This run uses the IHP SG13G2 PDK with a modified .lib file. The gates' delay, capacitance and power values were changed, so the results differ from those of the original IHP SG13G2. The other PDK files (.lef, .gds, wire RC) are unchanged.

$ cat config.mk
export PLATFORM = ihp-sg13g2
export DESIGN_NAME = esm_issue_scheduler
export DESIGN_NICKNAME = d
export VERILOG_FILES = /design/src/rtl/esm_issue_scheduler.sv
export SDC_FILE = /design/constraint.sdc
export NUM_CORES = 1
export LEC_CHECK = 0
export BUFFER_PORTS_ARGS = -buffer_cell sg13g2_buf_2
export CAP_MARGIN = 10
export CORE_UTILIZATION = 55
export CTS_CLUSTER_DIAMETER = 200
export DETAILED_ROUTE_END_ITERATION = 16
export LIB_FILES = /design/modified/sg13g2_stdcell_typ_1p20V_25C.lib
export PLACE_DENSITY = 0.87
export SLEW_MARGIN = 10
export SYNTH_ARGS = -nofsm -noshare
export SYNTH_HDL_FRONTEND = slang
export SYNTH_SLANG_ARGS = --single-unit
$ cat constraint.sdc
create_clock -name clk -period 2.72 [get_ports clk]
set_clock_uncertainty 0.1 [all_clocks]
set_input_delay 0.136 -clock clk [delete_from_list [all_inputs] [get_ports clk]]
set_output_delay 0.136 -clock clk [all_outputs]
set_load 0.1 [all_outputs]
$ cat src/rtl/esm_issue_scheduler.sv
// esm_issue_scheduler
// Issue scheduler placed in front of the ESM dependency core. Incoming
// decoded instructions are parked in a free buffer slot and forwarded to the
// core for dependency tracking. Slots the core reports as dependency-free are
// handed to execute in round-robin order. Slots are released by a completion
// strobe from execute.
//
// Ports:
//   clk, rst                 clock, asynchronous active-low reset
//   in_valid/in_ready        upstream handshake (in_ready = !full)
//   in_instr/in_alusrc/in_regwrite   decoded instruction and controls
//   core_we, core_index, core_instr, core_alusrc, core_regwrite
//                            one-cycle write of an accepted instruction into the core
//   core_ready_positions     per-slot "no outstanding dependency" from the core
//   issue_valid/issue_ready  execute handshake, issue_index/issue_instr presented slot
//   done_valid/done_index    execute completion of a slot
//   occupancy, full, empty   registered fill level of the buffer
//   err                      sticky protocol error (bad completion index)
module esm_issue_scheduler #(
  parameter int bs              = 16,
  parameter int Instr_word_size = 32,
  localparam int IW             = $clog2(bs)
) (
  input  logic                       clk,
  input  logic                       rst,
  input  logic                       in_valid,
  output logic                       in_ready,
  input  logic [Instr_word_size-1:0] in_instr,
  input  logic                       in_alusrc,
  input  logic                       in_regwrite,
  output logic                       core_we,
  output logic [Instr_word_size-1:0] core_instr,
  output logic                       core_alusrc,
  output logic                       core_regwrite,
  output logic [IW-1:0]              core_index,
  input  logic [bs-1:0]              core_ready_positions,
  output logic                       issue_valid,
  input  logic                       issue_ready,
  output logic [IW-1:0]              issue_index,
  output logic [Instr_word_size-1:0] issue_instr,
  input  logic                       done_valid,
  input  logic [IW-1:0]              done_index,
  output logic [IW:0]                occupancy,
  output logic                       full,
  output logic                       empty,
  output logic                       err
);

  localparam logic [1:0] ST_FREE   = 2'd0;
  localparam logic [1:0] ST_WAIT   = 2'd1;
  localparam logic [1:0] ST_SEL    = 2'd2;
  localparam logic [1:0] ST_ISSUED = 2'd3;

  logic [1:0]                 slot_state  [bs];
  logic [Instr_word_size-1:0] instr_store [bs];
  logic [IW-1:0]              rr_ptr;

  logic          accept;
  logic [IW-1:0] alloc_idx;
  logic [bs-1:0] elig;
  logic          load_en;
  logic          handshake;
  logic          win_found;
  logic [IW-1:0] win_idx;
  logic [IW-1:0] scan_idx;
  logic          done_ok;
  logic [IW:0]   occ_next;

  assign in_ready  = !full;
  assign accept    = in_valid && in_ready;
  assign load_en   = !issue_valid || issue_ready;
  assign handshake = issue_valid && issue_ready;
  assign done_ok   = done_valid && (slot_state[done_index] == ST_ISSUED);
  assign occ_next  = occupancy + (IW+1)'(accept) - (IW+1)'(done_ok);

  // Lowest-index free slot. Scanning downward lets the last hit win, so the
  // smallest index ends up in alloc_idx. A slot freed by done this cycle is
  // still ISSUED here, so it is only reused from the next cycle on.
  always_comb begin
    alloc_idx = '0;
    for (int i = bs - 1; i >= 0; i--) begin
      if (slot_state[i] == ST_FREE) alloc_idx = IW'(i);
    end
  end

  // A waiting slot is eligible once the core reports it dependency-free,
  // except in the cycle right after its core write: the core's readiness bit
  // for that slot has not yet been recomputed for the new instruction.
  always_comb begin
    elig = '0;
    for (int i = 0; i < bs; i++) begin
      elig[i] = (slot_state[i] == ST_WAIT) && core_ready_positions[i] &&
                !(core_we && (core_index == IW'(i)));
    end
  end

  // Round-robin pick: first eligible slot at or after rr_ptr, wrapping.
  // Offsets are scanned downward so the smallest offset wins.
  always_comb begin
    win_found = 1'b0;
    win_idx   = '0;
    scan_idx  = '0;
    for (int k = bs - 1; k >= 0; k--) begin
      scan_idx = rr_ptr + IW'(k);
      if (elig[scan_idx]) begin
        win_found = 1'b1;
        win_idx   = scan_idx;
      end
    end
  end

  // Per-slot lifecycle. The four events act on slots in four different
  // start-of-cycle states, so at most one of them touches any given slot.
  always_ff @(posedge clk or negedge rst) begin
    if (!rst) begin
      for (int i = 0; i < bs; i++) begin
        slot_state[i]  <= ST_FREE;
        instr_store[i] <= '0;
      end
    end else begin
      for (int i = 0; i < bs; i++) begin
        if (accept && (alloc_idx == IW'(i))) begin
          slot_state[i]  <= ST_WAIT;
          instr_store[i] <= in_instr;
        end else if (load_en && win_found && (win_idx == IW'(i))) begin
          slot_state[i] <= ST_SEL;
        end else if (handshake && (issue_index == IW'(i))) begin
          slot_state[i] <= ST_ISSUED;
        end else if (done_ok && (done_index == IW'(i))) begin
          slot_state[i] <= ST_FREE;
        end
      end
    end
  end

  // Issue register and round-robin pointer. The index and instruction only
  // change on a load, so they stay put while execute stalls.
  always_ff @(posedge clk or negedge rst) begin
    if (!rst) begin
      issue_valid <= 1'b0;
      issue_index <= '0;
      issue_instr <= '0;
      rr_ptr      <= '0;
    end else begin
      if (handshake) rr_ptr <= issue_index + IW'(1);
      if (load_en) begin
        issue_valid <= win_found;
        if (win_found) begin
          issue_index <= win_idx;
          issue_instr <= instr_store[win_idx];
        end
      end
    end
  end

  // Core write port: a one-cycle strobe carrying the accepted instruction;
  // the data fields hold their last values between strobes.
  always_ff @(posedge clk or negedge rst) begin
    if (!rst) begin
      core_we       <= 1'b0;
      core_index    <= '0;
      core_instr    <= '0;
      core_alusrc   <= 1'b0;
      core_regwrite <= 1'b0;
    end else begin
      core_we <= accept;
      if (accept) begin
        core_index    <= alloc_idx;
        core_instr    <= in_instr;
        core_alusrc   <= in_alusrc;
        core_regwrite <= in_regwrite;
      end
    end
  end

  // Fill level and flags, all registered from the same next value so they
  // never disagree; err latches any completion for a slot not executing.
  always_ff @(posedge clk or negedge rst) begin
    if (!rst) begin
      occupancy <= '0;
      full      <= 1'b0;
      empty     <= 1'b1;
      err       <= 1'b0;
    end else begin
      occupancy <= occ_next;
      full      <= (occ_next == (IW+1)'(bs));
      empty     <= (occ_next == '0);
      if (done_valid && !done_ok) err <= 1'b1;
    end
  end

endmodule
$ cat ihp-sg13g2_excerpts/config.mk
# Some lines of ihp-sg13g2/config.mk
# The design's config.mk overrides what is set with ?=.
export DONT_USE_CELLS += \
sg13g2_lgcp_1 \
sg13g2_sighold \
sg13g2_slgcp_1 \
sg13g2_dfrbp_2
export IO_PLACER_V ?= Metal2
export IO_PLACER_H ?= Metal3
export MIN_ROUTING_LAYER    ?= Metal2
export MAX_ROUTING_LAYER    ?= Metal5
$ cat ihp-sg13g2_excerpts/tech.lef
# Some lines of ihp-sg13g2/lef/sg13g2_tech.lef
LAYER Metal1
  TYPE ROUTING ;
  DIRECTION HORIZONTAL ;
  PITCH 0.42 ;
  WIDTH 0.16 ;
END Metal1
LAYER Metal2
  TYPE ROUTING ;
  DIRECTION VERTICAL ;
  PITCH 0.48 ;
  WIDTH 0.20 ;
END Metal2
LAYER Metal3
  TYPE ROUTING ;
  DIRECTION HORIZONTAL ;
  PITCH 0.42 ;
  WIDTH 0.20 ;
END Metal3
LAYER Metal4
  TYPE ROUTING ;
  DIRECTION VERTICAL ;
  PITCH 0.48 ;
  WIDTH 0.20 ;
END Metal4
LAYER Metal5
  TYPE ROUTING ;
  DIRECTION HORIZONTAL ;
  PITCH 0.42 ;
  WIDTH 0.20 ;
END Metal5
# Some lines of ihp-sg13g2/lef/sg13g2_stdcell.lef
SITE CoreSite
  CLASS CORE ;
  SIZE 0.48 BY 3.78 ;
END CoreSite
$ cat ihp-sg13g2_excerpts/setRC.tcl
# Some lines of ihp-sg13g2/setRC.tcl
# kohm/um and pF/um, for estimates until the routed wires are extracted.
set_layer_rc -layer Metal2 -resistance 2.53519E-03 -capacitance 1.69121E-04
set_layer_rc -layer Metal3 -resistance 1.54329E-03 -capacitance 1.82832E-04
set_layer_rc -layer Metal4 -resistance 6.31424E-04 -capacitance 1.66454E-04
set_layer_rc -layer Metal5 -resistance 6.84051E-04 -capacitance 8.57431E-05
set_wire_rc -signal -resistance 2.07259E-03 -capacitance 1.73072E-04
set_wire_rc -clock -resistance 2.48603E-03 -capacitance 1.44812E-04
$ cat ihp-sg13g2_excerpts/modified/cells.lib
/* modified .lib (not the original values) */
/* Excerpt of the modified library that the flow read. It holds, for a selection of cell families,
   the type with the most total area after synthesis (run 1). Some cells of the worst setup path
   after layout (run 1) are included. Some of that path's arcs have their delay table, with only the
   index points near the path's slews and loads. Of an arc's conditions, only those that set its
   delay on the path are kept. The other tables are samples, cut to their first index points.
   Everything else is left out. */
/* /design/modified/sg13g2_stdcell_typ_1p20V_25C.lib (modified) */
library (sg13g2_stdcell_typ_1p20V_25C) {
  delay_model : table_lookup;
  capacitive_load_unit (1,pf);
  leakage_power_unit : "1pW";
  time_unit : "1ns";
  voltage_unit : "1V";
  nom_voltage : 1.2;
  power_lut_template (POWER_7x7ds1) {
    variable_1 : input_transition_time;
    variable_2 : total_output_net_capacitance;
  }
  lu_table_template (TIMING_DELAY_7x7ds1) {
    variable_1 : input_net_transition;
    variable_2 : total_output_net_capacitance;
  }
  power_lut_template (passive_POWER_7x1ds1) {
    variable_1 : input_transition_time;
  }
  cell (sg13g2_a221oi_1) {
    area : 14.5152;
    pin (Y) {
      direction : "output";
      function : "!((A1*A2)+(B1*B2)+C1)";
      timing () {
        related_pin : "B1";
        timing_sense : negative_unate;
        timing_type : combinational;
        when : "(A1 * !A2 * B2 * !C1)";
        cell_fall (TIMING_DELAY_7x7ds1) {
          index_1 ("0.0186, 0.0966, 0.174");
          index_2 ("0.001, 0.0234");
          values ( \
            "0.0434138, 0.133516", \
            "0.0733734, 0.173724", \
            "0.0924444, 0.209209" \
          );
        }
      }
    }
    pin (A1) {
      direction : "input";
      capacitance : 0.00269956;
    }
    pin (A2) {
      direction : "input";
      capacitance : 0.00273225;
    }
    pin (B1) {
      direction : "input";
      capacitance : 0.00266132;
    }
    pin (B2) {
      direction : "input";
      capacitance : 0.00274874;
    }
    pin (C1) {
      direction : "input";
      capacitance : 0.00259887;
    }
  }
  cell (sg13g2_a22oi_1) {
    area : 10.8486;
    cell_leakage_power : 69.4325;
    pin (Y) {
      direction : "output";
      function : "!((A1*A2)+(B1*B2))";
    }
    pin (A1) {
      direction : "input";
      capacitance : 0.00282429;
    }
    pin (A2) {
      direction : "input";
      capacitance : 0.00281708;
    }
    pin (B1) {
      direction : "input";
      capacitance : 0.00276446;
    }
    pin (B2) {
      direction : "input";
      capacitance : 0.002744;
    }
  }
  cell (sg13g2_and2_1) {
    area : 9.072;
    cell_leakage_power : 110.088;
    pin (X) {
      direction : "output";
      function : "(A*B)";
    }
    pin (A) {
      direction : "input";
      capacitance : 0.0032799;
    }
    pin (B) {
      direction : "input";
      capacitance : 0.00327159;
    }
  }
  cell (sg13g2_and2_2) {
    area : 10.8864;
    pin (X) {
      direction : "output";
      function : "(A*B)";
      timing () {
        related_pin : "A";
        timing_sense : positive_unate;
        timing_type : combinational;
        cell_rise (TIMING_DELAY_7x7ds1) {
          index_1 ("0.0186, 0.0966");
          index_2 ("0.001, 0.0468, 0.078");
          values ( \
            "0.0697686, 0.135921, 0.173329", \
            "0.100676, 0.167544, 0.20495" \
          );
        }
      }
    }
    pin (A) {
      direction : "input";
      capacitance : 0.00327485;
    }
    pin (B) {
      direction : "input";
      capacitance : 0.00329365;
    }
  }
  cell (sg13g2_buf_1) {
    area : 7.2576;
    cell_leakage_power : 45.23;
    pin (X) {
      direction : "output";
      function : "A";
      internal_power () {
        related_pin : "A";
        rise_power (POWER_7x7ds1) {
          index_1 ("0.0186, 0.0966, 0.174");
          index_2 ("0.001, 0.0234, 0.039");
          values ( \
            "0.00560013, 0.00600193, 0.00599161", \
            "0.00533419, 0.00566353, 0.00573879", \
            "0.00537142, 0.00561302, 0.00562147" \
          );
        }
      }
    }
    pin (A) {
      direction : "input";
      capacitance : 0.00282924;
    }
  }
  cell (sg13g2_buf_2) {
    area : 9.072;
    pin (X) {
      direction : "output";
      function : "A";
      timing () {
        related_pin : "A";
        timing_sense : positive_unate;
        timing_type : combinational;
        cell_rise (TIMING_DELAY_7x7ds1) {
          index_1 ("0.0186, 0.0966, 0.174, 0.3294");
          index_2 ("0.001, 0.0468, 0.078");
          values ( \
            "0.0605538, 0.136298, 0.183564", \
            "0.100989, 0.177901, 0.225115", \
            "0.127152, 0.205663, 0.25295", \
            "0.165015, 0.248094, 0.294611" \
          );
        }
      }
    }
    pin (A) {
      direction : "input";
      capacitance : 0.00327407;
    }
  }
  cell (sg13g2_dfrbpq_1) {
    area : 48.9888;
    cell_leakage_power : 387.992;
    pin (Q) {
      direction : "output";
      function : "IQ";
    }
    pin (CLK) {
      direction : "input";
      capacitance : 0.00324053;
      internal_power () {
        rise_power (passive_POWER_7x1ds1) {
          index_1 ("0.0186, 0.0966");
          values ( \
            "0.013698, 0.013219" \
          );
        }
      }
    }
    pin (D) {
      direction : "input";
      capacitance : 0.00166096;
    }
    pin (RESET_B) {
      direction : "input";
      capacitance : 0.00595139;
    }
    ff (IQ,IQN) {
      clear : "RESET_B'";
      clocked_on : "CLK";
      next_state : "D";
    }
  }
  cell (sg13g2_dfrbpq_2) {
    area : 50.8032;
    pin (Q) {
      direction : "output";
      function : "IQ";
      timing () {
        related_pin : "CLK";
        timing_sense : non_unate;
        timing_type : rising_edge;
        cell_rise (TIMING_DELAY_7x7ds1) {
          index_1 ("0.0186, 0.0966");
          index_2 ("0.001, 0.0468, 0.078");
          values ( \
            "0.175853, 0.251207, 0.296944", \
            "0.215279, 0.290624, 0.336327" \
          );
        }
      }
    }
    pin (CLK) {
      direction : "input";
      capacitance : 0.0032515;
    }
    pin (D) {
      direction : "input";
      capacitance : 0.00166524;
    }
    pin (RESET_B) {
      direction : "input";
      capacitance : 0.00600294;
    }
    ff (IQ,IQN) {
      clear : "RESET_B'";
      clocked_on : "CLK";
      next_state : "D";
    }
  }
  cell (sg13g2_inv_1) {
    area : 5.4432;
    cell_leakage_power : 34.0217;
    pin (Y) {
      direction : "output";
      function : "!(A)";
      timing () {
        related_pin : "A";
        timing_sense : negative_unate;
        timing_type : combinational;
        cell_rise (TIMING_DELAY_7x7ds1) {
          index_1 ("0.0186, 0.0966");
          index_2 ("0.001, 0.0234, 0.039");
          values ( \
            "0.020976, 0.0865948, 0.1307", \
            "0.0406301, 0.129927, 0.175789" \
          );
        }
      }
    }
    pin (A) {
      direction : "input";
      capacitance : 0.00283878;
    }
  }
  cell (sg13g2_mux2_1) {
    area : 18.144;
    cell_leakage_power : 201.998;
    pin (X) {
      direction : "output";
      function : "(!S*A0)+(S*A1)";
      timing () {
        related_pin : "A0";
        timing_sense : positive_unate;
        timing_type : combinational;
        cell_rise (TIMING_DELAY_7x7ds1) {
          index_1 ("0.0186, 0.0966");
          index_2 ("0.001, 0.0234");
          values ( \
            "0.0660981, 0.125182", \
            "0.0958103, 0.155173" \
          );
        }
      }
      internal_power () {
        related_pin : "S";
        rise_power (POWER_7x7ds1) {
          index_1 ("0.0186, 0.0966");
          index_2 ("0.001, 0.0234, 0.039");
          values ( \
            "0.00835063, 0.00870078, 0.00872608", \
            "0.0082666, 0.00859899, 0.00865272" \
          );
        }
      }
    }
    pin (A0) {
      direction : "input";
      capacitance : 0.00330885;
    }
    pin (A1) {
      direction : "input";
      capacitance : 0.00343269;
    }
    pin (S) {
      direction : "input";
      capacitance : 0.00600987;
    }
  }
  cell (sg13g2_nand2_1) {
    area : 7.2576;
    cell_leakage_power : 39.8103;
    pin (Y) {
      direction : "output";
      function : "!(A*B)";
    }
    pin (A) {
      direction : "input";
      capacitance : 0.0026262;
    }
    pin (B) {
      direction : "input";
      capacitance : 0.00271009;
    }
  }
  cell (sg13g2_nand4_1) {
    area : 10.8864;
    pin (Y) {
      direction : "output";
      function : "!(A*B*C*D)";
      timing () {
        related_pin : "C";
        timing_sense : negative_unate;
        timing_type : combinational;
        cell_rise (TIMING_DELAY_7x7ds1) {
          index_1 ("0.0966, 0.174");
          index_2 ("0.001, 0.0234");
          values ( \
            "0.090566, 0.198229", \
            "0.115934, 0.248317" \
          );
        }
      }
    }
    pin (A) {
      direction : "input";
      capacitance : 0.00261264;
    }
    pin (B) {
      direction : "input";
      capacitance : 0.00273941;
    }
    pin (C) {
      direction : "input";
      capacitance : 0.00275645;
    }
    pin (D) {
      direction : "input";
      capacitance : 0.0027294;
    }
  }
  cell (sg13g2_nor2_1) {
    area : 7.2576;
    cell_leakage_power : 65.5096;
    pin (Y) {
      direction : "output";
      function : "!(A+B)";
    }
    pin (A) {
      direction : "input";
      capacitance : 0.00276702;
    }
    pin (B) {
      direction : "input";
      capacitance : 0.00265634;
    }
  }
  cell (sg13g2_nor2b_2) {
    area : 12.7008;
    pin (Y) {
      direction : "output";
      function : "!(A+!B_N)";
      timing () {
        related_pin : "B_N";
        timing_sense : positive_unate;
        timing_type : combinational;
        cell_rise (TIMING_DELAY_7x7ds1) {
          index_1 ("0.0186, 0.0966");
          index_2 ("0.001, 0.0468");
          values ( \
            "0.075415, 0.205423", \
            "0.111921, 0.242042" \
          );
        }
      }
    }
    pin (A) {
      direction : "input";
      capacitance : 0.0051612;
    }
    pin (B_N) {
      direction : "input";
      capacitance : 0.00243923;
    }
  }
  cell (sg13g2_o21ai_1) {
    area : 9.072;
    cell_leakage_power : 86.1152;
    pin (Y) {
      direction : "output";
      function : "!((A1+A2)*B1)";
      timing () {
        related_pin : "A1";
        timing_sense : negative_unate;
        timing_type : combinational;
        cell_rise (TIMING_DELAY_7x7ds1) {
          index_1 ("0.0186, 0.0966, 0.174");
          index_2 ("0.001, 0.0234, 0.039");
          values ( \
            "0.0554784, 0.18561, 0.274717", \
            "0.0791391, 0.212507, 0.301848", \
            "0.0945237, 0.235525, 0.325193" \
          );
        }
      }
    }
    pin (A1) {
      direction : "input";
      capacitance : 0.0030344;
    }
    pin (A2) {
      direction : "input";
      capacitance : 0.00300654;
    }
    pin (B1) {
      direction : "input";
      capacitance : 0.00288867;
    }
  }
  cell (sg13g2_or2_1) {
    area : 9.072;
    cell_leakage_power : 55.1496;
    pin (X) {
      direction : "output";
      function : "(A+B)";
      timing () {
        related_pin : "A";
        timing_sense : positive_unate;
        timing_type : combinational;
        cell_rise (TIMING_DELAY_7x7ds1) {
          index_1 ("0.0186, 0.0966");
          index_2 ("0.001, 0.0234");
          values ( \
            "0.0631307, 0.137022", \
            "0.104754, 0.179231" \
          );
        }
      }
    }
    pin (A) {
      direction : "input";
      capacitance : 0.00278969;
    }
    pin (B) {
      direction : "input";
      capacitance : 0.00259575;
    }
  }
  cell (sg13g2_xnor2_1) {
    area : 14.5152;
    cell_leakage_power : 114.913;
    pin (Y) {
      direction : "output";
      function : "!(A^B)";
      timing () {
        related_pin : "A";
        timing_sense : non_unate;
        timing_type : combinational;
        cell_rise (TIMING_DELAY_7x7ds1) {
          index_1 ("0.0186, 0.0966, 0.174");
          index_2 ("0.001, 0.0234");
          values ( \
            "0.0495005, 0.169638", \
            "0.0745634, 0.198911", \
            "0.090133, 0.224194" \
          );
        }
      }
    }
    pin (A) {
      direction : "input";
      capacitance : 0.00663371;
    }
    pin (B) {
      direction : "input";
      capacitance : 0.00600421;
    }
  }
}
# results with the modified .lib
# Yosys cells after proc, flatten, opt, wreduce, memory -nomap -nowiden
# Index checks and enable logic that the tools add are counted.
word_totals:
  reg_bits: 632
  latchBits: 0
  ramBits: 0
  romBits: 0
  inputBits: 59
  output_inout_bits: 85
  elab_cells: 502
  mem_count: 0
op_classes:
  addsub: 18
  n_mul: 0
  n_div: 0
  magnitude_cmp: 18
  eq_ne: 93
  n_shift: 0
  mux: 150
  n_bitwise: 2
  reduce_logical: 176
op_table:
  columns: ["cell", "count"]
  rows:
  - ["4-bit equality test, second input constant", 40]
  - ["2-bit two-way mux", 66]
  - ["32-bit binary-select mux with 4-bit select", 1]
  - ["4-bit two-way mux", 32]
  - ["1-bit logical AND", 117]
  - ["4-bit by 3-bit equality test with 1-bit output, second input constant", 20]
  - ["4-bit by 5-bit < comparator with 1-bit output, second input constant", 16]
  - ["1-bit binary-select mux with 4-bit select", 16]
  - ["32-bit two-way mux", 2]
  - ["4-bit nonzero test", 16]
  - ["4-bit by 2-bit equality test with 1-bit output, second input constant", 10]
  - ["4-bit adder, second input constant", 8]
  - ["2-bit by 1-bit equality test with 1-bit output, second input constant", 16]
  - ["2-bit logical NOT", 16]
  - ["1-bit two-way mux", 32]
  - ["4-bit by 1-bit equality test with 1-bit output, second input constant", 5]
  - ["4-bit logical NOT", 5]
  - ["1-bit logical NOT", 19]
  - ["4-bit by 3-bit adder with 4-bit output, second input constant", 4]
  - ["5-bit >= comparator, second input constant", 2]
  - ["4-bit inverter with 5-bit output", 2]
  - ["4-bit by 1-bit adder with 4-bit output, second input constant", 2]
  - ["4-bit by 2-bit adder with 4-bit output, second input constant", 2]
  - ["2-bit binary-select mux with 4-bit select", 1]
  - ["7 further kinds", 7]

# Logic depth before layout (Yosys ltp)
# Gate-level depths: netlist (run 1).
logic_depth:
  ltp_word: 26
  depth_mapped: 22

# Least setup slack after synthesis (run 1)
# No wires, ideal clock.
synth_timing:
  path_type: "flip-flop to flip-flop"
  start: "register core_index[2]"
  end: "register issue_instr[10]"
  t_arrival_ps: 3006
  required_ps: 2493
  path_slack_ps: -513
  stages_incl_launch_ff: 22
  synth_period_minus_slack_ps: 3233
  cell_sequence: "dfrbpq_1 buf_4 nor2b_2 nand4_1 buf_1 a22oi_1 buf_2 inv_1 a221oi_1 buf_4 nand3_1 or2_1 o21ai_1 nand4_1 a21oi_2 buf_8 buf_16 buf_16 mux4_1 a22oi_1 a21oi_2 a21o_1"
synth_between:
  elab_chain_cells: 26
  elab_cells_between_ends: 133
  classes_between: "15 x eq/ne; 67 x mux; 1 x bitwise; 50 x reduce/logical"
synth_lines:
  columns: ["item", "line_no", "text"]
  rows:
  - ["from (decl)", "35", "output logic [IW-1:0] core_index,"]
  - ["from (signal assigned)", "168", "core_index <= alloc_idx;"]
  - ["4-bit by 1-bit equality test with 1-bit output (tied with other cells)", "93", "!(core_we && (core_index == IW'(i)));"]
  - ["1-bit logical AND", "93", null]
  - ["1-bit logical NOT", "93", null]
  - ["1-bit logical AND", "92", "elig[i] = (slot_state[i] == ST_WAIT) && core_ready_positions[i] &&"]
  - ["1-bit binary-select mux with 4-bit select", "105", "if (elig[scan_idx]) begin"]
  - ["1-bit two-way mux (implied by the code)", "105", null]
  - ["4-bit two-way mux (16 in series)", "105", null]
  - ["4-bit inverter with 5-bit output (implied by the code)", "150", "issue_instr <= instr_store[win_idx];"]
  - ["32-bit binary-select mux with 4-bit select", "150", null]
  - ["32-bit two-way mux (implied by the code) (2 in series)", "150", null]
  - ["to (signal assigned)", "150", null]
  - ["to (decl)", "40", "output logic [Instr_word_size-1:0] issue_instr,"]
# Parallel ways exist; a longest one is shown, timed or not. The select of a mux whose other input is x is not followed.
# A chain may end at the register's enable or synchronous reset.

# Worst setup path in the final report (run 1)
layout_timing:
  start: "register core_we"
  end: "register issue_instr[4]"
layout_between:
  elab_chain_cells: 25
  elab_cells_between_ends: 117
  classes_between: "67 x mux; 1 x bitwise; 49 x reduce/logical"
layout_lines:
  columns: ["item", "line_no", "text"]
  rows:
  - ["from (decl)", "31", "output logic core_we,"]
  - ["from (signal assigned)", "166", "core_we <= accept;"]
  - ["1-bit logical AND", "93", null]
  - ["1-bit logical NOT", "93", null]
  - ["1-bit logical AND", "92", null]
  - ["1-bit binary-select mux with 4-bit select", "105", null]
  - ["1-bit two-way mux (implied by the code)", "105", null]
  - ["4-bit two-way mux (16 in series)", "105", null]
  - ["4-bit inverter with 5-bit output (implied by the code)", "150", null]
  - ["32-bit binary-select mux with 4-bit select", "150", null]
  - ["32-bit two-way mux (implied by the code) (2 in series)", "150", null]
# Parallel ways exist; a longest one is shown, timed or not. The select of a mux whose other input is x is not followed.

# Cells and area after synthesis (run 1), for the excerpt's cell types
synth_cell_usage:
  columns: ["cell", "count", "area_um2"]
  rows:
  - ["dfrbpq_1", 632, 30960.9]
  - ["mux2_1", 572, 10378.4]
  - ["buf_1", 203, 1473.3]
  - ["a22oi_1", 101, 1095.7]
  - ["o21ai_1", 82, 743.9]
  - ["nor2_1", 99, 718.5]
  - ["nand2_1", 94, 682.2]
  - ["a221oi_1", 41, 595.1]
  - ["buf_2", 27, 244.9]
  - ["and2_1", 26, 235.9]
  - ["or2_1", 26, 235.9]
  - ["xnor2_1", 14, 203.2]
  - ["inv_1", 37, 201.4]
  - ["nand4_1", 17, 185.1]
  - ["nor2b_2", 2, 25.4]
  - ["and2_2", 1, 10.9]
  - ["types not in the excerpt (24)", 533, 10418.3]
  - ["all cells", 2507, 58409.0]

# Cell delays on the worst setup path of the routed design (run 1)
# Extracted parasitics: loads include the wires, and delays are computed at the effective capacitance, not at the whole load.
layout_launch:
  path_type: "flip-flop to flip-flop"
  launch_clk_at_ns: 0.3885
layout_path_arcs:
  columns: ["cell", "arc", "edge_in_out", "wire_delay_in_ns", "input_transition_ns", "load_cap_pF", "cell_delay_ns"]
  rows:
  - ["dfrbpq_2", "CLK -> Q", "rise -> rise", 0.0000, 0.0282, 0.0073, 0.1910]
  - ["nor2b_2", "B_N -> Y", "rise -> rise", 0.0000, 0.0316, 0.0256, 0.1510]
  - ["buf_1", "A -> X", "rise -> rise", 0.0003, 0.1182, 0.0071, 0.1153]
  - ["nand3_1", "A -> Y", "rise -> fall", 0.0001, 0.0439, 0.0099, 0.1511]
  - ["a221oi_1", "B2 -> Y", "fall -> rise", 0.0001, 0.1503, 0.0158, 0.2724]
  - ["nor2_1", "A -> Y", "rise -> fall", 0.0004, 0.2460, 0.0097, 0.1129]
  - ["a221oi_1", "B1 -> Y", "fall -> rise", 0.0001, 0.0762, 0.0163, 0.2411]
  - ["buf_2", "A -> X", "rise -> rise", 0.0004, 0.2477, 0.0174, 0.1739]
  - ["buf_2", "A -> X", "rise -> rise", 0.0002, 0.0572, 0.0149, 0.1037]
  - ["and2_2", "A -> X", "rise -> rise", 0.0002, 0.0452, 0.0196, 0.1071]
  - ["nand3_1", "B -> Y", "rise -> fall", 0.0003, 0.0479, 0.0088, 0.1559]
  - ["a21oi_2", "A2 -> Y", "fall -> rise", 0.0001, 0.1408, 0.0057, 0.0976]
  - ["a221oi_1", "B1 -> Y", "rise -> fall", 0.0001, 0.0582, 0.0124, 0.1072]
  - ["buf_8", "A -> X", "fall -> fall", 0.0002, 0.1147, 0.1422, 0.1644]
  - ["buf_16", "A -> X", "fall -> fall", 0.0090, 0.0801, 0.1014, 0.1174]
  - ["buf_8", "A -> X", "fall -> fall", 0.0012, 0.0384, 0.0796, 0.1072]
  - ["nand2b_1", "A_N -> Y", "fall -> fall", 0.0010, 0.0484, 0.0188, 0.2120]
  - ["nand4_1", "C -> Y", "fall -> rise", 0.0006, 0.1712, 0.0120, 0.1798]
  - ["nand4_1", "C -> Y", "rise -> fall", 0.0002, 0.1315, 0.0142, 0.3118]
  - ["a22oi_1", "B2 -> Y", "fall -> rise", 0.0003, 0.2664, 0.0064, 0.1436]
layout_capture:
  t_arrival_ns: 3.6197
  required_ns: 2.8629
  path_slack_ns: -0.7568

# results with the modified .lib
==> results of run 1 <==
[area by class of cell]
| type | count | area share, % |
|---|---|---|
| Multi-Input combinational cell | 1525 | 34.4 |
| Inverter | 40 | 0.342 |
| Clock buffer | 97 | 6.33 |
| Timing Repair Buffer | 868 | 14.4 |
| Sequential cell | 632 | 44.6 |
[kinds of logic after synthesis]
group                     count (synthesis)
DFF                                     632
muxes                                   705
xor gates and xnor gates                 19
AOI/OAI and AO/OA                       340
and+or+nand+nor                         461
buffers and inverters                   350
[worst max path at each step]
| stage | slack, ns | cells past startpoint | startpoint | end |
|---|---|---|---|---|
| finish | -0.76 | 19 | core_we | issue_instr[4] |
| global route | -0.78 | 19 | core_we | issue_instr[4] |
| CTS | -0.39 | 19 | core_we | issue_instr[30] |
| detailed placement | -0.52 | 16 | core_index[3] | issue_instr[4] |
| global placement | -0.44 | 16 | core_index[3] | issue_instr[4] |
| floorplan | -0.24 | 20 | core_we | issue_instr[10] |
[layer usage]
metal	routed length [um]	share of wire, %
Metal5	458	0.31
Metal4	13700	9.3
Metal3	60700	41
Metal2	72600	49
[registers in the layout (all words and copies together) (netlist names)]
name and cells:
core_instr 32, core_we 1, full 1, occupancy 5, core_regwrite 1, issue_instr 32, slot_state 32, issue_index 4
empty 1, core_alusrc 1, core_index 4, issue_valid 1, instr_store 512, rr_ptr 4, err 1
[critical path, cell delays in order (launching register included)]
cell	delay [ns]
dfrbpq_2	0.19
nor2b_2	0.15
buf_1	0.12
nand3_1	0.15
a221oi_1	0.27
nor2_1	0.11
a221oi_1	0.24
buf_2	0.17
buf_2	0.10
and2_2	0.11
nand3_1	0.16
a21oi_2	0.10
a221oi_1	0.11
buf_8	0.16
buf_16	0.12
buf_8	0.11
nand2b_1	0.21
nand4_1	0.18
nand4_1	0.31
a22oi_1	0.14
[cell usage after synthesis]
cell type	count	share of area, %
a21o_1	37	0.80
a21oi_1	55	0.85
a21oi_2	24	0.60
a221oi_1	41	1.0
a22oi_1	101	1.9
and2_1	26	0.40
and2_2	1	0.019
and3_1	8	0.17
and4_1	3	0.075
buf_1	203	2.5
buf_16	13	1.0
buf_2	27	0.42
buf_4	25	0.62
buf_8	42	1.7
dfrbpq_1	632	53
inv_1	37	0.34
inv_2	2	0.025
inv_4	1	0.019
mux2_1	572	18
mux4_1	133	8.7
nand2_1	94	1.2
nand2_2	1	0.019
nand2b_1	34	0.53
nand3_1	44	0.68
nand3b_1	21	0.46
nand4_1	17	0.32
nor2_1	99	1.2
nor2_2	2	0.037
nor2b_1	15	0.23
nor2b_2	2	0.043
nor3_1	44	0.68
nor3_2	4	0.11
nor4_1	12	0.22
o21ai_1	82	1.3
or2_1	26	0.40
or3_1	4	0.087
or3_2	1	0.025
or4_1	3	0.075
xnor2_1	14	0.35
xor2_1	5	0.12
[through the flow]
stage	worst slack (ns)	cells	setup TNS (ns)	cell area (sq um)
after floorplan	-0.243	2507	-8.27	59000
after CTS	-0.390	3139	-17.86	68700
final	-0.757	3162	-31.33	69500
after global routing	-0.779	3162	-35.74	69500
after detailed placement	-0.518	2960	-27.05	62700
after global placement	-0.438	2960	-21.10	62700
[repair_timing]
action	4_1_cts	5_1_grt
hold buffers	37	0
setup endpoints to repair	68	80
pin swaps	88	68
resized for setup	81	68
setup buffers	45	29
hold endpoints to repair	151	0
==> reports/metrics.cfg, run 1 <==
[synth]
synth_compound_area_share_pct = 6.42
yosys_warnings = 1
synthesis.nets = 2566
synth_comb_area_leader = multiplexers
yosys.area_share.simple_pct = 7.00
synth.avg_cell_area_sq_um = 23.3
yosysSeqAreaShare_pct = 53.0
post_synth_num_cell_types = 40
muxShareOfSynthArea_pct = 26.4
synthXorXnorAreaFrac_pct = 0.472
syn_area_sq_mm = 0.0584
synth-seq-cells = 632
synthCells = 2507

[cts]
cts_buffer_depth = 3
cts_tree = done
cts_root_buf = buf_16
cts_buffers = 96
cts.sinks = 632
clk_latency_ns = 0.40
clk_pin_slew_worst_paths_ns = 0.03
cts_max_level = 4

[grt]
busiest_layer = Metal2
grt_max_degree = 17
use_metal4_pct = 1.61
grt_first_pass_wirelength_um = 211000
grtUsageTotal_pct = 14.0
antenna_found_initial = 0
grt_pass1_vias = 25061
grtUsagemetal3_pct = 20.7
grt_overflow_total = 0
grt_util_metal2_pct = 35.3

[placement]
io_buffer_count = 143
dpl.hpwl_um = 94900
routabilityCongestion = 0.566

[critical_path]
cp-end-kind = flop
r2r-start = core_we
cp.required_ns = 2.86
ff2ff_setup_slack_ns = -0.76
crit_path_start_kind = flop
r2r_cells = 19
worstPathArrival_ns = 3.62
r2r-end = issue_instr[4]
path_class = flop to flop
critPathMaxFanout = 8

[finish]
final_layout_size_suffix_gt1_share_pct = 19.4
synthToLayoutAreaGrowth_pct = 19.0
num_antenna_cells = 0
fin_nets = 3222
final_common_cell = dfrbpq_1
nFillCells = 4075
multi_input_comb_area_sq_mm = 0.0239
most-common-layout-cells = dfrbpq_1, mux2_1, buf_1
seqCellArea_sq_mm = 0.0310
fin_util_pct = 66.5

[floorplan]
io_pins = 144
placementRows = 85
core_sq_mm = 0.105
start_util_pct = 55.9
fp.dieArea_sq_mm = 0.130
nWellTaps = 0
die_w_um = 361
die_h_um = 361

[route]
vias = 25661
routed_wl_um = 147000
via_per_inst = 8.12
drtIter0Drc = 2351
ant_nets = 0
drc = 0
wl_per_cell_um = 46.6
dr.pass1.iters = 5

[timing]
drv_fanout = 1
period_needed_ns = 3.48
slew_headroom_pct = 77.1
hold_slack_ns = 0.102
fin_crit_sh_pct = 128
hold_violations = 0
fmax_ghz = 0.288
maxSlewViolCount = 0
setup_slack_ns = -0.757
worst_slew_pin_slew_ns = 0.574
rsz0062_at_grt = true
setup_violations = 69

[hold_path]
worstHoldPathCells = 5
holdPathEnd = slot_state[24]
hold_class = input port to flop
worstHoldStart = done_index[1]

[status]
status = complete, but fails checks
violations = fanout limit, setup timing

[job]
maxCapViolations = 0

Power of run 1 is not shown: default switching activity piles up to over one toggle a cycle in this logic, so the estimate is an artifact.
==> inputs of run 2 (changes only) <==
--- a/config.mk
+++ b/config.mk
@@ -7,11 +7,13 @@
 export LEC_CHECK = 0
 export BUFFER_PORTS_ARGS = -buffer_cell sg13g2_buf_2
 export CAP_MARGIN = 10
+export CORE_MARGIN = 25
 export CORE_UTILIZATION = 55
 export CTS_CLUSTER_DIAMETER = 200
 export DETAILED_ROUTE_END_ITERATION = 16
 export LIB_FILES = /design/modified/sg13g2_stdcell_typ_1p20V_25C.lib
 export PLACE_DENSITY = 0.87
+export SETUP_SLACK_MARGIN = 0.3
 export SLEW_MARGIN = 10
 export SYNTH_ARGS = -nofsm -noshare
 export SYNTH_HDL_FRONTEND = slang
# results with the modified .lib
==> reports/metrics.cfg, run 2 (same netlist as run 1, synthesis figures left out) <==
[timing]
setup_tns_ns = -39.74  ; -8.42 ns
period_needed_ns = 3.52  ; +0.0444 ns
slew_headroom_pct = 74.7  ; -2.4 points
setup_violations = 69  ; unchanged
rsz0062_at_grt = true
fin_crit_sh_pct = 129  ; +1.6 points
drv_fanout = 1  ; unchanged
worst_slew_pin_slew_ns = 0.635  ; +0.0603 ns
maxSlewViolCount = 0  ; unchanged
setup_slack_ns = -0.801  ; -0.0444 ns
hold_violations = 0  ; unchanged
fmax_ghz = 0.284  ; -1.3%

[critical_path]
critPathMaxFanout = 5  ; -3
path_cells = buf_2 -> nand3b_1 -> nand2b_1 -> a22oi_1 -> buf_1 -> nor2_1 -> nor3_2 -> nand3_1 -> buf_1 -> buf_1 -> buf_1 -> o21ai_1 -> a221oi_1 -> a21oi_2 -> buf_8 -> buf_2 -> buf_8 -> buf_16 -> mux4_1 -> a22oi_1 -> a21oi_2 -> a21o_1
cp_slowest_cell = nand2b_1
max_stage_delay_ns = 0.23  ; -0.08 ns
worstPathArrival_ns = 3.71  ; +0.09 ns
path_class = flop to flop
crit_path_start_kind = flop
cp.required_ns = 2.91  ; +0.05 ns
crit_top_cell = buf_1
cp-end-kind = flop

[placement]
io_buffer_count = 143  ; unchanged
routabilityCongestion = 0.540  ; -4.6%
dpl.hpwl_um = 99200  ; +4.6%

[grt]
grt_max_degree = 17  ; unchanged
grtUsageTotal_pct = 13.6  ; -0.46 points
grt_overflow_total = 0  ; unchanged
grt_pass1_vias = 25541  ; +1.9%
antenna_found_initial = 0  ; unchanged
grt_first_pass_wirelength_um = 219000  ; +4.0%

[cts]
cts_max_level = 4  ; unchanged
cts_buffers = 96  ; unchanged
cts_tree = done
clk_pin_slew_worst_paths_ns = 0.03  ; about the same
clk_latency_ns = 0.41  ; about the same
cts_root_buf = buf_16
cts_buffer_depth = 3  ; unchanged
cts.sinks = 632  ; unchanged

[status]
status = complete, but fails checks
violations = fanout limit, setup timing

[hold_path]
hold_class = input port to flop

[route]
dr.pass1.iters = 5  ; unchanged
metal3_length_um = 64600  ; +6.5%
wl_per_cell_um = 50.5  ; +8.2%
maxUsedRoutingLayer = Metal5
ant_nets = 0  ; unchanged
vias = 26780  ; +4.4%
dr_wl_metal4_um = 20000  ; +45%
via_per_inst = 8.30  ; +2.2%
wl_metal2_um = 77800  ; +7.2%
drc = 0  ; unchanged
routed_wl_um = 163000  ; +10%
drtIter0Drc = 2780  ; +18%

[floorplan]
nWellTaps = 0  ; unchanged
start_util_pct = 55.9  ; unchanged
fp.dieArea_sq_mm = 0.141  ; +8.5%
die_w_um = 376  ; +4.2%
placementRows = 85  ; unchanged
core_sq_mm = 0.105  ; unchanged
die_h_um = 376  ; +4.2%
io_pins = 144  ; unchanged

[finish]
final_layout_size_suffix_gt1_share_pct = 19.9  ; +0.50 points
num_antenna_cells = 0  ; unchanged
nFillCells = 3949  ; -3.1%
most-common-layout-cells = dfrbpq_1, mux2_1, buf_1
largest_reg_flops = 512  ; unchanged
final_common_cell = dfrbpq_1
regMostFlops = instr_store
fin_nets = 3288  ; +2.0%
synthToLayoutAreaGrowth_pct = 20.8

[job]
maxCapViolations = 0  ; unchanged

[run 2: final timing paths]
check                                   endpoint  slack (ns)        start  cells after the start
max in group asynchronous       instr_store[298]        1.45          rst                      5
worst min register to register               err        0.20          err                      1
min in group asynchronous         core_instr[11]        0.12          rst                      2
worst max register to register   issue_instr[15]       -0.80      core_we                     22
worst min-delay path                   rr_ptr[0]        0.09  issue_ready                      4
worst max-delay path             issue_instr[15]       -0.80      core_we                     22
[run 2: final cells by class]
class	instances	area [sq um]	share of cell area, %
clock buffer	97	4400	6.24
timing repair buffer	934	11000	15.6
multi-input combinational	1525	23900	33.9
sequential	632	31000	43.9
inverter	40	256	0.363
[run 2: worst max-delay path: cells and delay by family (launching register included)]
family / cells / cell delay [ns]
buffers and inverters: 9 / 1.05
AOI/OAI and AO/OA: 7 / 1.05
and+or+nand+nor: 5 / 0.79
DFF: 1 / 0.20
muxes: 1 / 0.20
[run 2: timing repair]
item / CTS / global route
hold buffers: 38 / 0
gates resized for setup: 96 / 109
hold endpoints to repair: 218 / 0
pin swaps: 50 / 90
setup buffers: 36 / 53
cloned: 0 / 0
endpoints found under the setup margin: 218 / 290
[run 2: routing by layer]
| layer | vias up | GRT usage [%] |
|---|---|---|
| Metal1 | 11217 | - |
| Metal2 | 13240 | 33.9 |
| Metal3 | 2261 | 19.9 |
| Metal4 | 62 | 2.07 |
| Metal5 | - | 0 |
[run 2: stage by stage]
stage               util (%)  worst slack, ns  hold WS (ns)  area [sq um]  std cells
floorplan                  -           -0.243         0.138         59000       2507
finish                  67.5           -0.801        0.0871         70600       3228
CTS                     66.0           -0.468       0.00568         69000       3175
detailed placement      60.2           -0.516         0.194         62900       3004
global placement        60.2           -0.395         0.181         62900       3004
global route            67.5           -0.898        0.0437         70600       3228
Power of run 2 is left out for the same reason.
==> inputs of run 3 (changes only) <==
==> constraint.sdc (replaced) <==
create_clock -name clk -period 2.72 [get_ports clk]
set_clock_uncertainty 0.1 [all_clocks]
set_input_delay 0.136 -clock clk [delete_from_list [all_inputs] [get_ports clk]]
set_output_delay 0.136 -clock clk [all_outputs]
set_load 0.02 [all_outputs]
# results with the modified .lib
==> reports/metrics.cfg, run 3 (same netlist as run 1, synthesis figures left out) <==
[route]
dr.pass1.iters = 6  ; +1
metal3_length_um = 66900  ; +3.5%
wl_per_cell_um = 51.8  ; +2.7%
vias = 27325  ; +2.0%
ant_nets = 0  ; unchanged
routed_wl_um = 169000  ; +3.5%
wl_metal2_um = 78100  ; +0.41%
drc = 0  ; unchanged
via_per_inst = 8.41  ; +1.3%
maxUsedRoutingLayer = Metal5
drtIter0Drc = 2942  ; +5.8%
dr_wl_metal4_um = 22500  ; +13%

[grt]
grt_max_degree = 17  ; unchanged
grtUsageTotal_pct = 13.4  ; -0.16 points
grt_first_pass_wirelength_um = 217000  ; -0.73%
antenna_found_initial = 1  ; +1
grt_overflow_total = 0  ; unchanged
grt_pass1_vias = 25366  ; -0.69%

[critical_path]
critPathMaxFanout = 7  ; +2
cp.required_ns = 2.85  ; -0.06 ns
path_class = flop to flop
cp_slowest_cell = nand3_1
cp-end-kind = flop
max_stage_delay_ns = 0.32  ; +0.09 ns
path_cells = buf_2 -> nor2b_2 -> buf_1 -> buf_1 -> a21oi_1 -> a22oi_1 -> buf_2 -> o21ai_1 -> nand3_1 -> nand2_1 -> nor4_1 -> o21ai_1 -> nand4_1 -> a21oi_2 -> buf_8 -> buf_2 -> buf_8 -> buf_8 -> nor2_2 -> buf_1 -> nand3_1 -> nand4_1 -> a22oi_1
crit_path_start_kind = flop
worstPathArrival_ns = 3.74  ; +0.03 ns

[finish]
most-common-layout-cells = dfrbpq_1, mux2_1, buf_1
largest_reg_flops = 512  ; unchanged
final_common_cell = dfrbpq_1
final_layout_size_suffix_gt1_share_pct = 20.8  ; +0.85 points
regMostFlops = instr_store
synthToLayoutAreaGrowth_pct = 23.1
final_cells = 3251  ; +0.71%
fin_nets = 3305  ; +0.52%

[status]
violations = fanout limit, setup timing
status = complete, but fails checks

[placement]
dpl.hpwl_um = 95800  ; -3.4%
io_buffer_count = 143  ; unchanged
routabilityCongestion = 0.557  ; +3.2%
post-place-cells = 2974  ; -1.0%

[floorplan]
io_pins = 144  ; unchanged
nWellTaps = 0  ; unchanged
core_sq_mm = 0.105  ; unchanged
start_util_pct = 55.9  ; unchanged
fp.dieArea_sq_mm = 0.141  ; unchanged
placementRows = 85  ; unchanged
die_w_um = 376  ; unchanged
die_h_um = 376  ; unchanged

[cts]
cts_root_buf = buf_16
cts_buffers = 96  ; unchanged
clk_pin_slew_worst_paths_ns = 0.03  ; about the same
cts_buffer_depth = 3  ; unchanged
cts.sinks = 632  ; unchanged
cts_max_level = 4  ; unchanged
cts_tree = done
clk_latency_ns = 0.40  ; about the same

[timing]
setup_violations = 69  ; unchanged
fmax_ghz = 0.277  ; -2.5%
period_needed_ns = 3.61  ; +0.0891 ns
drv_fanout = 2  ; +1
fin_crit_sh_pct = 133  ; +3.3 points
slew_headroom_pct = 71.6  ; -3.1 points
maxSlewViolCount = 0  ; unchanged
worst_slew_pin_slew_ns = 0.712  ; +0.0779 ns
setup_slack_ns = -0.890  ; -0.0891 ns
hold_violations = 0  ; unchanged
rsz0062_at_grt = true

[job]
maxCapViolations = 0  ; unchanged

[hold_path]
hold_class = input port to flop

-- run 3: per-stage QoR --
step,util (%),worst slack (ns),cell area (sq um),TNS (ns),hold slack (ns)
after detailed placement,59.9,-0.800,62600,-27.82,0.184
after global placement,59.9,-0.427,62600,-20.63,0.180
final,68.7,-0.890,71900,-47.85,0.0993
after global routing,68.7,-1.06,71900,-56.68,0.0287
after CTS,66.2,-0.427,69300,-20.41,0.0176
after floorplan,-,-0.0699,59100,-1.52,0.138
-- run 3: area by class of cell --
class                           count  area, sq um
Antenna cell                        6         32.7
Clock buffer                       97         4400
Fill cell                        3696        32700
Inverter                           40          227
Multi-Input combinational cell   1525        24000
Sequential cell                   632        31000
Timing Repair Buffer              951        12300
-- run 3: metal layers --
layer	global-route usage (%)	up-vias
Metal1	-	11254
Metal2	33.6	13476
Metal3	19.9	2492
Metal4	1.55	103
Metal5	0	-
-- run 3: worst paths after layout --
kind	end	depth (start not counted)	slack [ns]	start
max	issue_instr[13]	23	-0.89	core_index[3]
min	slot_state[16]	5	0.1	done_index[1]
max reg2reg	issue_instr[13]	23	-0.89	core_index[3]
min reg2reg	err	1	0.19	err
max in group asynchronous	instr_store[155]	6	0.99	rst
min in group asynchronous	instr_store[11]	2	0.43	rst
-- run 3: repair_timing --
| item | CTS | global route |
|---|---|---|
| endpoints found under the hold margin | 197 | 0 |
| pin swaps | 81 | 72 |
| gates resized for setup | 128 | 194 |
| setup endpoints to repair | 141 | 527 |
| hold buffers | 39 | 0 |
| setup buffers | 54 | 81 |
-- run 3: critical path, delay by kind of cell (launching register included) --
kind / cells / cell delay [ns]
buf+inv: 9 / 0.97
flops: 1 / 0.22
simple gates: 8 / 1.26
compound gates: 6 / 0.88
Power of run 3 is left out for the same reason.
